`config.mk`:
```
export PLATFORM = ihp-sg13g2
export DESIGN_NAME = risc_mem_arb
export DESIGN_NICKNAME = d
export VERILOG_FILES = /design/src/rtl/risc_arb_pkg.sv /design/src/rtl/risc_arb_pick.sv /design/src/rtl/risc_mem_arb.sv
export SDC_FILE = /design/constraint.sdc
export NUM_CORES = 1
export LEC_CHECK = 0
export BUFFER_PORTS_ARGS = -buffer_cell sg13g2_buf_2
export CORE_MARGIN = 30
export CORE_UTILIZATION = 38
export CTS_CLUSTER_SIZE = 8
export DETAILED_ROUTE_END_ITERATION = 7
export GPL_TIMING_DRIVEN = 0
export MAX_ROUTING_LAYER = Metal4
export PLACE_DENSITY = 0.66
export SYNTH_ARGS = -nofsm -noshare
export SYNTH_HDL_FRONTEND = slang
export SYNTH_SLANG_ARGS = --single-unit
```
`constraint.sdc`:
```
create_clock -name i_clk -period 1.5 [get_ports i_clk]
set_input_delay 0.15 -clock i_clk [delete_from_list [all_inputs] [get_ports i_clk]]
set_output_delay 0.15 -clock i_clk [all_outputs]
set_load 0.02 [all_outputs]
```
`src/rtl/risc_arb_pkg.sv`:
```
// risc_arb_pkg: shared state encoding and port IDs for the instruction/data memory arbiter.
package risc_arb_pkg;
  typedef enum logic [1:0] {IDLE = 2'd0, ACCESS = 2'd1, WAIT = 2'd2} state_t;
  localparam logic PORT_IF = 1'b0;
  localparam logic PORT_D  = 1'b1;
endpackage

```
`src/rtl/risc_arb_pick.sv`:
```
// risc_arb_pick: combinational winner selection between fetch and data requests.
module risc_arb_pick import risc_arb_pkg::*; #(
  parameter bit RR = 1'b0
) (
  input  logic i_if_req,
  input  logic i_d_req,
  input  logic i_last,
  output logic o_win
);
  // On a tie the data port wins unless rotation says fetch is due.
  assign o_win = i_d_req && (!i_if_req || !RR || i_last == PORT_IF);
endmodule

```
`src/rtl/risc_mem_arb.sv`:
```
// risc_mem_arb: arbitrates fetch and data ports onto one single-port memory.
// Define RISC_ARB_ROUND_ROBIN_EN for last-grant rotation on ties; default is fixed data priority.
module risc_mem_arb import risc_arb_pkg::*; #(
  parameter int ADDR_W  = 16,
  parameter int DATA_W  = 16,
  parameter int MEM_LAT = 1
) (
  input  logic              i_clk,
  input  logic              i_rst_n,
  input  logic              i_if_req,
  input  logic [ADDR_W-1:0] i_if_addr,
  output logic              o_if_gnt,
  output logic              o_if_rvalid,
  output logic [DATA_W-1:0] o_if_rdata,
  input  logic              i_d_req,
  input  logic              i_d_we,
  input  logic [ADDR_W-1:0] i_d_addr,
  input  logic [DATA_W-1:0] i_d_wdata,
  output logic              o_d_gnt,
  output logic              o_d_rvalid,
  output logic [DATA_W-1:0] o_d_rdata,
  output logic              o_mem_en,
  output logic              o_mem_we,
  output logic [ADDR_W-1:0] o_mem_addr,
  output logic [DATA_W-1:0] o_mem_wdata,
  input  logic [DATA_W-1:0] i_mem_rdata,
  output logic              o_busy
);
  state_t              state_q, state_d;
  logic                win_q, win_d, we_q, we_d, busy_q, busy_d;
  logic                if_rv_q, if_rv_d, d_rv_q, d_rv_d;
  logic [2:0]          cnt_q, cnt_d;
  logic [ADDR_W-1:0]   addr_q, addr_d;
  logic [DATA_W-1:0]   wdata_q, wdata_d, if_rdata_q, if_rdata_d, d_rdata_q, d_rdata_d;
  logic                start, pick_w, last;

  assign start = state_q == IDLE && (i_if_req || i_d_req);

`ifdef RISC_ARB_ROUND_ROBIN_EN
  localparam bit RR = 1'b1;
  logic last_q, last_d;
  assign last_d = start ? pick_w : last_q;
  assign last   = last_q;
  always_ff @(posedge i_clk or negedge i_rst_n)
    if (!i_rst_n) last_q <= PORT_D;
    else last_q <= last_d;
`else
  localparam bit RR = 1'b0;
  assign last = PORT_D;
`endif

  risc_arb_pick #(.RR(RR)) u_pick (
    .i_if_req (i_if_req),
    .i_d_req  (i_d_req),
    .i_last   (last),
    .o_win    (pick_w)
  );

  always_comb begin
    state_d    = state_q;
    win_d      = win_q;
    cnt_d      = cnt_q;
    we_d       = we_q;
    addr_d     = addr_q;
    wdata_d    = wdata_q;
    if_rv_d    = 1'b0;
    d_rv_d     = 1'b0;
    if_rdata_d = if_rdata_q;
    d_rdata_d  = d_rdata_q;
    if (start) begin
      state_d = ACCESS;
      win_d   = pick_w;
      we_d    = pick_w && i_d_we;
      addr_d  = pick_w ? i_d_addr : i_if_addr;
      wdata_d = pick_w ? i_d_wdata : wdata_q;
    end
    if (state_q == ACCESS) begin
      state_d = we_q ? IDLE : WAIT;
      cnt_d   = 3'(MEM_LAT);
    end
    if (state_q == WAIT) begin
      cnt_d = cnt_q - 3'd1;
      if (cnt_q == 3'd1) begin
        state_d    = IDLE;
        if_rv_d    = win_q == PORT_IF;
        d_rv_d     = win_q == PORT_D;
        if_rdata_d = win_q == PORT_IF ? i_mem_rdata : if_rdata_q;
        d_rdata_d  = win_q == PORT_D ? i_mem_rdata : d_rdata_q;
      end
    end
    busy_d = state_d != IDLE;
  end

  always_ff @(posedge i_clk or negedge i_rst_n)
    if (!i_rst_n) begin
      state_q    <= IDLE;
      win_q      <= PORT_IF;
      cnt_q      <= '0;
      we_q       <= 1'b0;
      addr_q     <= '0;
      wdata_q    <= '0;
      if_rv_q    <= 1'b0;
      d_rv_q     <= 1'b0;
      if_rdata_q <= '0;
      d_rdata_q  <= '0;
      busy_q     <= 1'b0;
    end else begin
      state_q    <= state_d;
      win_q      <= win_d;
      cnt_q      <= cnt_d;
      we_q       <= we_d;
      addr_q     <= addr_d;
      wdata_q    <= wdata_d;
      if_rv_q    <= if_rv_d;
      d_rv_q     <= d_rv_d;
      if_rdata_q <= if_rdata_d;
      d_rdata_q  <= d_rdata_d;
      busy_q     <= busy_d;
    end

  assign o_if_gnt    = state_q == ACCESS && win_q == PORT_IF;
  assign o_d_gnt     = state_q == ACCESS && win_q == PORT_D;
  assign o_mem_en    = state_q == ACCESS;
  assign o_mem_we    = we_q;
  assign o_mem_addr  = addr_q;
  assign o_mem_wdata = wdata_q;
  assign o_if_rvalid = if_rv_q;
  assign o_d_rvalid  = d_rv_q;
  assign o_if_rdata  = if_rdata_q;
  assign o_d_rdata   = d_rdata_q;
  assign o_busy      = busy_q;
endmodule

```
==> flow_metrics.env, run 1 <==
export IMPL_status="complete, but fails checks"
export IMPL_violations="max-fanout violations"
export IMPL_path_cells="buf_8, buf_2, nor2_2, nor2b_2, buf_8, buf_4, buf_8, buf_2, mux2_1"
export IMPL_drt_total_wl_mm=13.8
export IMPL_rows=32
export IMPL_cp_slowest_stage_delay_ns=0.18
export IMPL_critPathKind="reg2reg"
export IMPL_numClockSinks=74
export IMPL_die_area_um2=33100
export IMPL_core_um2=14700
export IMPL_dp_cells=366
export IMPL_ys_seq_elements=74
export IMPL_crit_path_end_kind="register"
export IMPL_syn_area_per_cell_um2=27.5
export IMPL_place_gp_congestion=0.711
export IMPL_switchingPower_w=0.00217
export IMPL_multi_input_area_um2=1800
export IMPL_synthTopCellsByArea="dfrbpq_1 (64%), mux2_1 (26%), buf_8 (2.5%)"
export IMPL_start_util_pct=38.5
export IMPL_slew_headroom_pct=89.9
export IMPL_tritoncts="done"
export IMPL_fin_nets=485
export IMPL_tightest_slew_ns=0.253
export IMPL_n_antenna_cell=0
export IMPL_critPathRequiredTime_ns=1.71
export IMPL_clk_pin_slew_ns=0.03
export IMPL_pre_cts_ws_ns=-0.262
export IMPL_crit_buf_inv=6
export IMPL_power_frac_seq_pct=51.5
export IMPL_hold_ws_ns=0.0272
export IMPL_max_freq_mhz=740
export IMPL_clockBufferDepth=2
export IMPL_route_antenna_remaining_nets=0
export IMPL_grtUsageTotal_pct=7.60
export IMPL_drt_iter0_markers=75
export IMPL_setup_viol=0
export IMPL_grt_max_degree=17
export IMPL_p_sw_share_pct=25.7
export IMPL_synth_cell_types=23
export IMPL_intPower_w=0.00627
export IMPL_ys_seq_area_share_pct=64.1
export IMPL_drc_errors=0
export IMPL_slowest_stage="dfrbpq_1"
export IMPL_numCtsBuffers=17
export IMPL_yosys_area_top_type="dfrbpq_1"
export IMPL_drv_cap=0
export IMPL_antenna_found_initial=0
export IMPL_cts_root_buf="buf_4"
export IMPL_grt_pass1_vias=2505
export IMPL_n_fill_cell=760
export IMPL_via_count=2267
export IMPL_timing_rr_start="state_q[0]"
export IMPL_timing_hold_worst_start="i_d_wdata[1]"
export IMPL_seq_area_um2=3630
export IMPL_drv_slew=0
export IMPL_wl_per_cell_um=32.9
export IMPL_finalHoldViolations=0
export IMPL_gr_total_overflow=0
export IMPL_grt_pass1_wl_mm=19.4
export IMPL_vdd_drop_max_uv=10700
export IMPL_dr_pass1_iters=4
export IMPL_insertion_delay_ns=0.33
export IMPL_rsz0062_at_grt="no"
export IMPL_synth_top_area_share_pct=64.1
export IMPL_synth_warnings=1
export IMPL_htree_levels=4
export IMPL_hp_class="in2reg"
export IMPL_cp_common_cell="buf_8"
export IMPL_leakage_nw=490
export IMPL_syn_inst=206
export IMPL_tap_cells=0
export IMPL_timing_final_crit_period_ns=1.35
export IMPL_drv_fanout=1
export IMPL_finalCritPeriodShare_pct=90.1
export IMPL_fin_tns_setup_ns=0
export IMPL_hpwl_mm=11.1
export IMPL_io_buffers=138
export IMPL_path_max_fanout=8
export IMPL_die_h_um=182
export IMPL_layoutNonFillerInstCount=420
export IMPL_startpoint="state_q[0]"
export IMPL_p_clk_share_pct=15.8
export IMPL_vias_per_cell=5.40
export IMPL_pin_count=140
export IMPL_start_kind="register"
export IMPL_power_per_cell_area_nw_per_um2=1050
export IMPL_final_layout_size_suffix_gt1_share_pct=41.0
export IMPL_fin_worst_skew_ns=0.00938
export IMPL_dieWidth_um=182
export IMPL_synth_fp_nets=275
export IMPL_fin_ws_ns=0.149
export IMPL_cp_arrival_ns=1.56
export IMPL_pwr_share_comb_pct=32.7
export IMPL_areaGrowthSynthToFinish_pct=41.5
export IMPL_critPathTopFamily="buffers and inverters"
export IMPL_syn_area_um2=5660
[synth_stat cells]
cell type   n
mux2_1     80
or2_1       2
and4_1      1
nand2_1     2
inv_1       4
and2_1      4
o21ai_1     5
or3_1       2
nand2b_1    1
buf_8       6
a21oi_1     2
nand4_1     2
dfrbpq_1   74
a22oi_1     1
buf_2       2
nor2b_1     3
buf_1       1
nand3_1     3
nor2_1      4
nor2b_2     2
nor3_1      1
xor2_1      1
buf_4       3
[worst register-to-register path: stages, from the launching register on]
cell	delay (ns)
dfrbpq_1	0.18
buf_8	0.08
buf_2	0.11
nor2_2	0.11
nor2b_2	0.14
buf_8	0.09
buf_4	0.12
buf_8	0.09
buf_2	0.13
mux2_1	0.18
[registers in the layout, summed over array words and instances, names as in the netlist]
name,count
cnt_q,3
o_busy,1
o_d_rdata,16
o_d_rvalid,1
o_if_rdata,16
o_if_rvalid,1
o_mem_addr,16
o_mem_wdata,16
o_mem_we,1
state_q,2
win_q,1
[metrics by stage]
stage / util [%] / total power (W) / area, um2
2_1_floorplan: - / 0.00596 / 5660
3_3_place_gp: 47.0 / 0.00704 / 6910
3_5_place_dp: 48.1 / 0.00712 / 7070
4_1_cts: 52.1 / 0.00850 / 7650
5_1_grt: 54.5 / 0.00886 / 8000
6_report: 54.5 / 0.00844 / 8000
[cells in the final DEF, fill, tap and decap left out, types with 2 or more instances in the layout]
cell / count
a21oi_1: 2
and2_1: 4
buf_1: 21
buf_2: 142
buf_4: 5
buf_8: 22
dfrbpq_1: 74
dlygate4sd3_1: 30
inv_1: 10
mux2_1: 80
nand2_1: 2
nand3_1: 3
nand4_1: 2
nor2_1: 3
nor2b_1: 3
nor2b_2: 2
o21ai_1: 5
or2_1: 2
or3_1: 2
[metal layers]
metal	share of wire [%]	track usage (%)	vias to the layer above	routed length, um
Metal3	46	9.36	13	6390
Metal2	53	12.9	1040	7330
Metal5	0	-	-	0
Metal1	-	-	1214	-
Metal4	0.71	0	0	98
[power by group through the flow]
stage	Clock (W)	Combinational (W)	Sequential [W]
after CTS	0.00137	0.00278	0.00435
after global placement	0	0.00270	0.00434
final	0.00133	0.00276	0.00434
after detailed placement	0	0.00275	0.00436
after global routing	0.00145	0.00298	0.00443
after floorplan	0	0.00114	0.00481
[what timing repair did]
action	CTS	global route
hold buffers	9	21
resized for setup	3	2
pin swaps	0	1
endpoints found under the setup margin	9	7
endpoints found under the hold margin	9	33
gates cloned	0	0
setup buffers	0	1
[final timing paths]
check                      cells past startpoint        endpoint  slack (ns)
min in group asynchronous                      3   o_if_rdata[8]        0.28
max reg2reg                                    9  o_mem_addr[10]        0.15
min reg2reg                                    1   o_mem_addr[1]        0.32
max                                            9  o_mem_addr[10]        0.15
max in group asynchronous                      5      o_d_rvalid        0.66
min                                            2  o_mem_wdata[1]        0.03
[final cells by class]
cell class,count,share of cell area [%]
plain buffers,12,2.63
clock buffers,17,4.90
clock inverters,6,0.408
inverters,4,0.272
multi-input cells,116,22.5
flip-flops and latches,74,45.3
repair buffers,191,24.0
[kinds of logic (layout without fill, tap and decap cells)]
kind of cell | count (synthesis) | in the layout | share of synthesized area, %
mux | 80 | 80 | 25.7
xor+xnor | 1 | 1 | 0.257
compound gates | 8 | 8 | 1.31
buf+inv | 16 | 230 | 4.11
flops | 74 | 74 | 64.1
simple gates | 27 | 27 | 4.56
Note: power is estimated with default switching activity, not from simulation.
==> run 2: changes to the inputs <==
--- a/config.mk
+++ b/config.mk
@@ -8,11 +8,13 @@
 export BUFFER_PORTS_ARGS = -buffer_cell sg13g2_buf_2
 export CORE_MARGIN = 30
 export CORE_UTILIZATION = 38
+export CTS_BUF_LIST = sg13g2_buf_8
 export CTS_CLUSTER_SIZE = 8
 export DETAILED_ROUTE_END_ITERATION = 7
 export GPL_TIMING_DRIVEN = 0
 export MAX_ROUTING_LAYER = Metal4
 export PLACE_DENSITY = 0.66
+export SLEW_MARGIN = 5
 export SYNTH_ARGS = -nofsm -noshare
 export SYNTH_HDL_FRONTEND = slang
 export SYNTH_SLANG_ARGS = --single-unit
==> flow_metrics.env, run 2 (synthesis results as in run 1) <==
export IMPL_drc_errors=0
export IMPL_dr_pass1_iters=4
export IMPL_cp_arrival_ns=1.46
export IMPL_highest_layer="Metal4"
export IMPL_slew_headroom_pct=90.0
export IMPL_critPathRequiredTime_ns=1.60
export IMPL_grt_pass1_vias=2482
export IMPL_n_antenna_cell=0
export IMPL_fin_area_um2=7520
export IMPL_layout_commonest_cell="buf_2"
export IMPL_cp_common_cell="buf_8"
export IMPL_wl_per_cell_um=34.1
export IMPL_die_h_um=182
export IMPL_numCtsBuffers=17
export IMPL_cts_hold_buffers_added=0
export IMPL_pre_cts_ws_ns=-0.262
export IMPL_route_antenna_remaining_nets=0
export IMPL_layout_common_cells="buf_2 (142), mux2_1 (80), dfrbpq_1 (74)"
export IMPL_tap_cells=0
export IMPL_io_buffers=138
export IMPL_antenna_found_initial=0
export IMPL_grt_pass1_wl_mm=19.2
export IMPL_core_um2=14700
export IMPL_finalHoldViolations=0
export IMPL_leakage_nw=510
export IMPL_grt_max_degree=17
export IMPL_regToRegEndpoint="o_mem_addr[10]"
export IMPL_violations="max-fanout violations"
export IMPL_vdd_drop_max_uv=10500
export IMPL_path_cells="buf_8, buf_2, nor2_2, nor2b_2, buf_8, buf_4, buf_8, buf_2, mux2_1"
export IMPL_clk_pin_slew_ns=0.03
export IMPL_drv_fanout=1
export IMPL_numClockSinks=74
export IMPL_timing_hold_worst_start="i_d_we"
export IMPL_grtUsageTotal_pct=7.52
export IMPL_critPathTopFamily="buffers and inverters"
export IMPL_metal2_length_mm=6.89
export IMPL_fin_worst_skew_ns=0.00895
export IMPL_finalCritPeriodShare_pct=90.3
export IMPL_areaGrowthSynthToFinish_pct=33.0
export IMPL_min_delay_worst_endpoint="o_mem_we"
export IMPL_timing_rr_start="state_q[0]"
export IMPL_hp_class="in2reg"
export IMPL_fin_ws_ns=0.146
export IMPL_r2r_cells=9
export IMPL_hpwl_mm=11.1
export IMPL_status="complete, but fails checks"
export IMPL_power_w=0.00841
export IMPL_crit_path_end_kind="register"
export IMPL_final_layout_size_suffix_gt1_share_pct=44.1
export IMPL_start_util_pct=38.5
export IMPL_place_gp_congestion=0.711
export IMPL_cp_slowest_stage_delay_ns=0.18
export IMPL_dieWidth_um=182
export IMPL_max_freq_mhz=738
export IMPL_metal4WireLength_um=82
export IMPL_cts_root_buf="buf_8"
export IMPL_start_kind="register"
export IMPL_drt_iter0_markers=80
export IMPL_rows=32
export IMPL_drv_cap=0
export IMPL_power_per_cell_area_nw_per_um2=1120
export IMPL_vias_per_cell=5.44
export IMPL_crit_buf_inv=6
export IMPL_r2r_slack_ns=0.15
export IMPL_n_fill_cell=792
export IMPL_fin_nets=455
export IMPL_tightest_slew_ns=0.251
export IMPL_timing_final_crit_period_ns=1.35
export IMPL_slowest_stage="dfrbpq_1"
export IMPL_insertion_delay_ns=0.23
export IMPL_critPathKind="reg2reg"
export IMPL_clockBufferDepth=2
export IMPL_rsz0062_at_grt="no"
export IMPL_whs_path_depth=3
export IMPL_drv_slew=0
export IMPL_setup_viol=0
export IMPL_via_count=2121
export IMPL_gr_total_overflow=0
export IMPL_die_area_um2=33100
export IMPL_path_max_fanout=8
export IMPL_tritoncts="done"
export IMPL_dr_wl_metal3_mm=6.32
export IMPL_drt_total_wl_mm=13.3
export IMPL_dpl_cell_area_um2=7070
export IMPL_pin_count=140
export IMPL_htree_levels=4
export IMPL_hold_ws_ns=0.105
-- run 2: cell types whose count changed in the layout (fill, tap and decap cells not counted), sizes merged --
cell	change
dlygate4sd3	-30
-- run 2: tightest hold or removal path: stages --
cell and delay, ns:
buf_2 0.06, nand3_1 0.04, o21ai_1 0.04
-- run 2: how the worst max path moves through the flow --
stage	from	endpoint	slack [ns]	cells after the start
floorplan	state_q[0]	o_mem_addr[10]	0.56	6
global placement	i_rst_n	o_mem_wdata[1]	0.19	1
detailed placement	state_q[0]	o_mem_addr[14]	-0.26	9
CTS	state_q[0]	o_mem_addr[10]	0.01	9
global route	state_q[0]	o_mem_addr[10]	0.04	9
finish	state_q[0]	o_mem_addr[10]	0.15	9
-- run 2: where the power goes --
part / internal, W / switching [W] / total, W
Clock: 0.000835 / 0.000524 / 0.00136
Combinational: 0.00140 / 0.00131 / 0.00271
Sequential: 0.00401 / 0.000322 / 0.00434
Total: 0.00625 / 0.00215 / 0.00841
-- run 2: through the flow --
step | TNS, ns | std cells | util [%]
after floorplan | 0 | 206 | -
after global placement | 0 | 344 | 47.0
after detailed placement | -1.92 | 366 | 48.1
after CTS | 0 | 389 | 51.1
after global routing | 0 | 390 | 51.2
final | 0 | 390 | 51.2
-- run 2: repair_timing --
| action | 4_1_cts | 5_1_grt |
|---|---|---|
| resized for setup | 3 | 2 |
| setup endpoints to repair | 9 | 6 |
| hold endpoints to repair | 0 | 0 |
| setup buffers | 0 | 1 |
| pin swaps | 0 | 1 |
-- run 2: layout make-up --
type / count / area, um2 / area share [%]
repair buffers: 161 / 1430 / 19.0
multi-input cells: 116 / 1800 / 24.0
plain buffers: 12 / 210 / 2.80
clock buffers: 17 / 401 / 5.33
clock inverters: 6 / 32.7 / 0.434
inverters: 4 / 21.8 / 0.289
flip-flops and latches: 74 / 3630 / 48.2
-- run 2: routing by layer --
| layer | GRT usage (%) | up-vias |
|---|---|---|
| Metal3 | 9.34 | 10 |
| Metal2 | 12.7 | 957 |
| Metal1 | - | 1154 |
| Metal4 | 0 | 0 |
| Metal5 | - | - |
==> run 3: changes to the inputs <==
--- a/config.mk
+++ b/config.mk
@@ -14,7 +14,9 @@
 export GPL_TIMING_DRIVEN = 0
 export MAX_ROUTING_LAYER = Metal4
 export PLACE_DENSITY = 0.66
+export SKIP_LAST_GASP = 1
 export SLEW_MARGIN = 5
 export SYNTH_ARGS = -nofsm -noshare
 export SYNTH_HDL_FRONTEND = slang
+export SYNTH_HIERARCHICAL = 1
 export SYNTH_SLANG_ARGS = --single-unit
==> flow_metrics.env, run 3 <==
export IMPL_die_area_um2=33000
export IMPL_final_core_util_pct=51.0
export IMPL_cts_resized=0
export IMPL_synth_warnings=4
export IMPL_cp_depth=8
export IMPL_critPathKind="reg2reg"
export IMPL_path_max_fanout=8
export IMPL_finalCritPeriodShare_pct=91.2
export IMPL_dieWidth_um=182
export IMPL_io_buffers=139
export IMPL_power_per_cell_area_nw_per_um2=1110
export IMPL_slowest_stage="buf_1"
export IMPL_n_antenna_cell=0
export IMPL_status="complete, but fails checks"
export IMPL_vdd_drop_max_uv=10900
export IMPL_cp_arrival_ns=1.47
export IMPL_layout_common_cells="buf_2 (144), mux2_1 (81), dfrbpq_1 (74)"
export IMPL_drv_fanout=1
export IMPL_fin_nets=454
export IMPL_metal2_length_mm=6.62
export IMPL_numCtsBuffers=17
export IMPL_core_um2=14600
export IMPL_leakage_nw=504
export IMPL_dr_pass1_iters=4
export IMPL_critPathTopFamily="buffers and inverters"
export IMPL_rows=32
export IMPL_r2r_cells=8
export IMPL_start_util_pct=38.4
export IMPL_drv_slew=0
export IMPL_slew_headroom_pct=90.3
export IMPL_clockBufferDepth=2
export IMPL_pin_count=140
export IMPL_gr_total_overflow=0
export IMPL_grt_pass1_wl_mm=19.1
export IMPL_start_kind="register"
export IMPL_htree_levels=4
export IMPL_grt_pass1_vias=2493
export IMPL_path_cells="buf_8, buf_1, nor2_1, nand3b_1, buf_4, buf_4, buf_1, mux2_1"
export IMPL_syn_area_um2=5610
export IMPL_crit_buf_inv=5
export IMPL_whs_path_depth=2
export IMPL_cp_slowest_stage_delay_ns=0.22
export IMPL_fin_worst_skew_ns=0.00470
export IMPL_fin_tns_setup_ns=0
export IMPL_grt_use_metal3_pct=10.1
export IMPL_drc_errors=0
export IMPL_insertion_delay_ns=0.22
export IMPL_grt_busiest_layer="Metal2"
export IMPL_violations="max-fanout violations"
export IMPL_hpwl_mm=11.0
export IMPL_clk_pin_slew_ns=0.03
export IMPL_wl_per_cell_um=34.1
export IMPL_drv_cap=0
export IMPL_cts_hold_buffers_added=0
export IMPL_syn_inst=205
export IMPL_numClockSinks=74
export IMPL_grt_max_degree=17
export IMPL_antenna_found_initial=0
export IMPL_postCtsSetupBuffers=0
export IMPL_syn_area_per_cell_um2=27.4
export IMPL_route_antenna_remaining_nets=0
export IMPL_die_h_um=182
export IMPL_finalHoldViolations=0
export IMPL_drt_iter0_markers=66
export IMPL_tritoncts="done"
export IMPL_drt_total_wl_mm=13.3
export IMPL_final_layout_size_suffix_gt1_share_pct=43.4
export IMPL_place_gp_congestion=0.732
export IMPL_via_count=2081
export IMPL_crit_path_end_kind="register"
export IMPL_cts_root_buf="buf_8"
export IMPL_max_freq_mhz=731
export IMPL_hold_ws_ns=0.117
export IMPL_timing_final_crit_period_ns=1.37
export IMPL_tap_cells=0
export IMPL_vias_per_cell=5.35
export IMPL_metal4_usage_pct=0
export IMPL_power_w=0.00830
export IMPL_critPathRequiredTime_ns=1.60
export IMPL_grtUsageTotal_pct=7.62
export IMPL_layout_commonest_cell="buf_2"
export IMPL_tightest_slew_ns=0.244
export IMPL_grtUsagemetal2_pct=12.0
export IMPL_areaGrowthSynthToFinish_pct=33.0
export IMPL_metal4WireLength_um=2
export IMPL_dr_wl_metal3_mm=6.66
export IMPL_synth_fp_nets=274
export IMPL_hp_class="in2reg"
export IMPL_rsz0062_at_grt="no"
export IMPL_setup_viol=0
run 3: cell types whose count changed in the layout (fill, tap and decap cells not counted), sizes merged:
cell / before / now
buf: 190 / 191
mux2: 80 / 81
nand3b: 0 / 1
and4: 1 / 0
nand2: 2 / 1
o21ai: 5 / 4
nand3: 3 / 2
run 3: cell type report:
cell class | instances | area, um2
Clock inverter | 6 | 32.7
Inverter | 4 | 21.8
Sequential cell | 74 | 3630
Buffer | 13 | 181
Timing Repair Buffer | 161 | 1420
Fill cell | 818 | 7160
Clock buffer | 17 | 401
Multi-Input combinational cell | 114 | 1790
run 3: path summary, 6_finish.rpt:
path	start	end	slack [ns]
worst max register to register	state_q[0]	o_mem_wdata[9]	0.13
min in group asynchronous	i_rst_n	state_q[1]	0.24
worst min-delay path	i_d_wdata[3]	o_mem_wdata[3]	0.12
worst min register to register	o_d_rdata[13]	o_d_rdata[13]	0.31
worst max-delay path	state_q[0]	o_mem_wdata[9]	0.13
max in group asynchronous	i_rst_n	o_mem_wdata[12]	0.69
run 3: through the flow:
stage / std cells / worst slack, ns / cell area, um2
global placement: 344 / 0.176 / 6870
finish: 389 / 0.133 / 7470
CTS: 389 / 0.0865 / 7470
global route: 389 / 0.000579 / 7470
detailed placement: 366 / 0.116 / 7030
floorplan: 205 / 0.589 / 5610
run 3: routing by layer:
layer | up-vias | part of all wire (%)
Metal1 | 1153 | -
Metal5 | - | 0
Metal2 | 926 | 50
Metal3 | 2 | 50
Metal4 | 0 | 0.015
run 3: power breakdown:
part	switching [W]	internal [W]	total (W)
Sequential	0.000308	0.00402	0.00432
Clock	0.000521	0.000835	0.00136
Combinational	0.00128	0.00134	0.00262
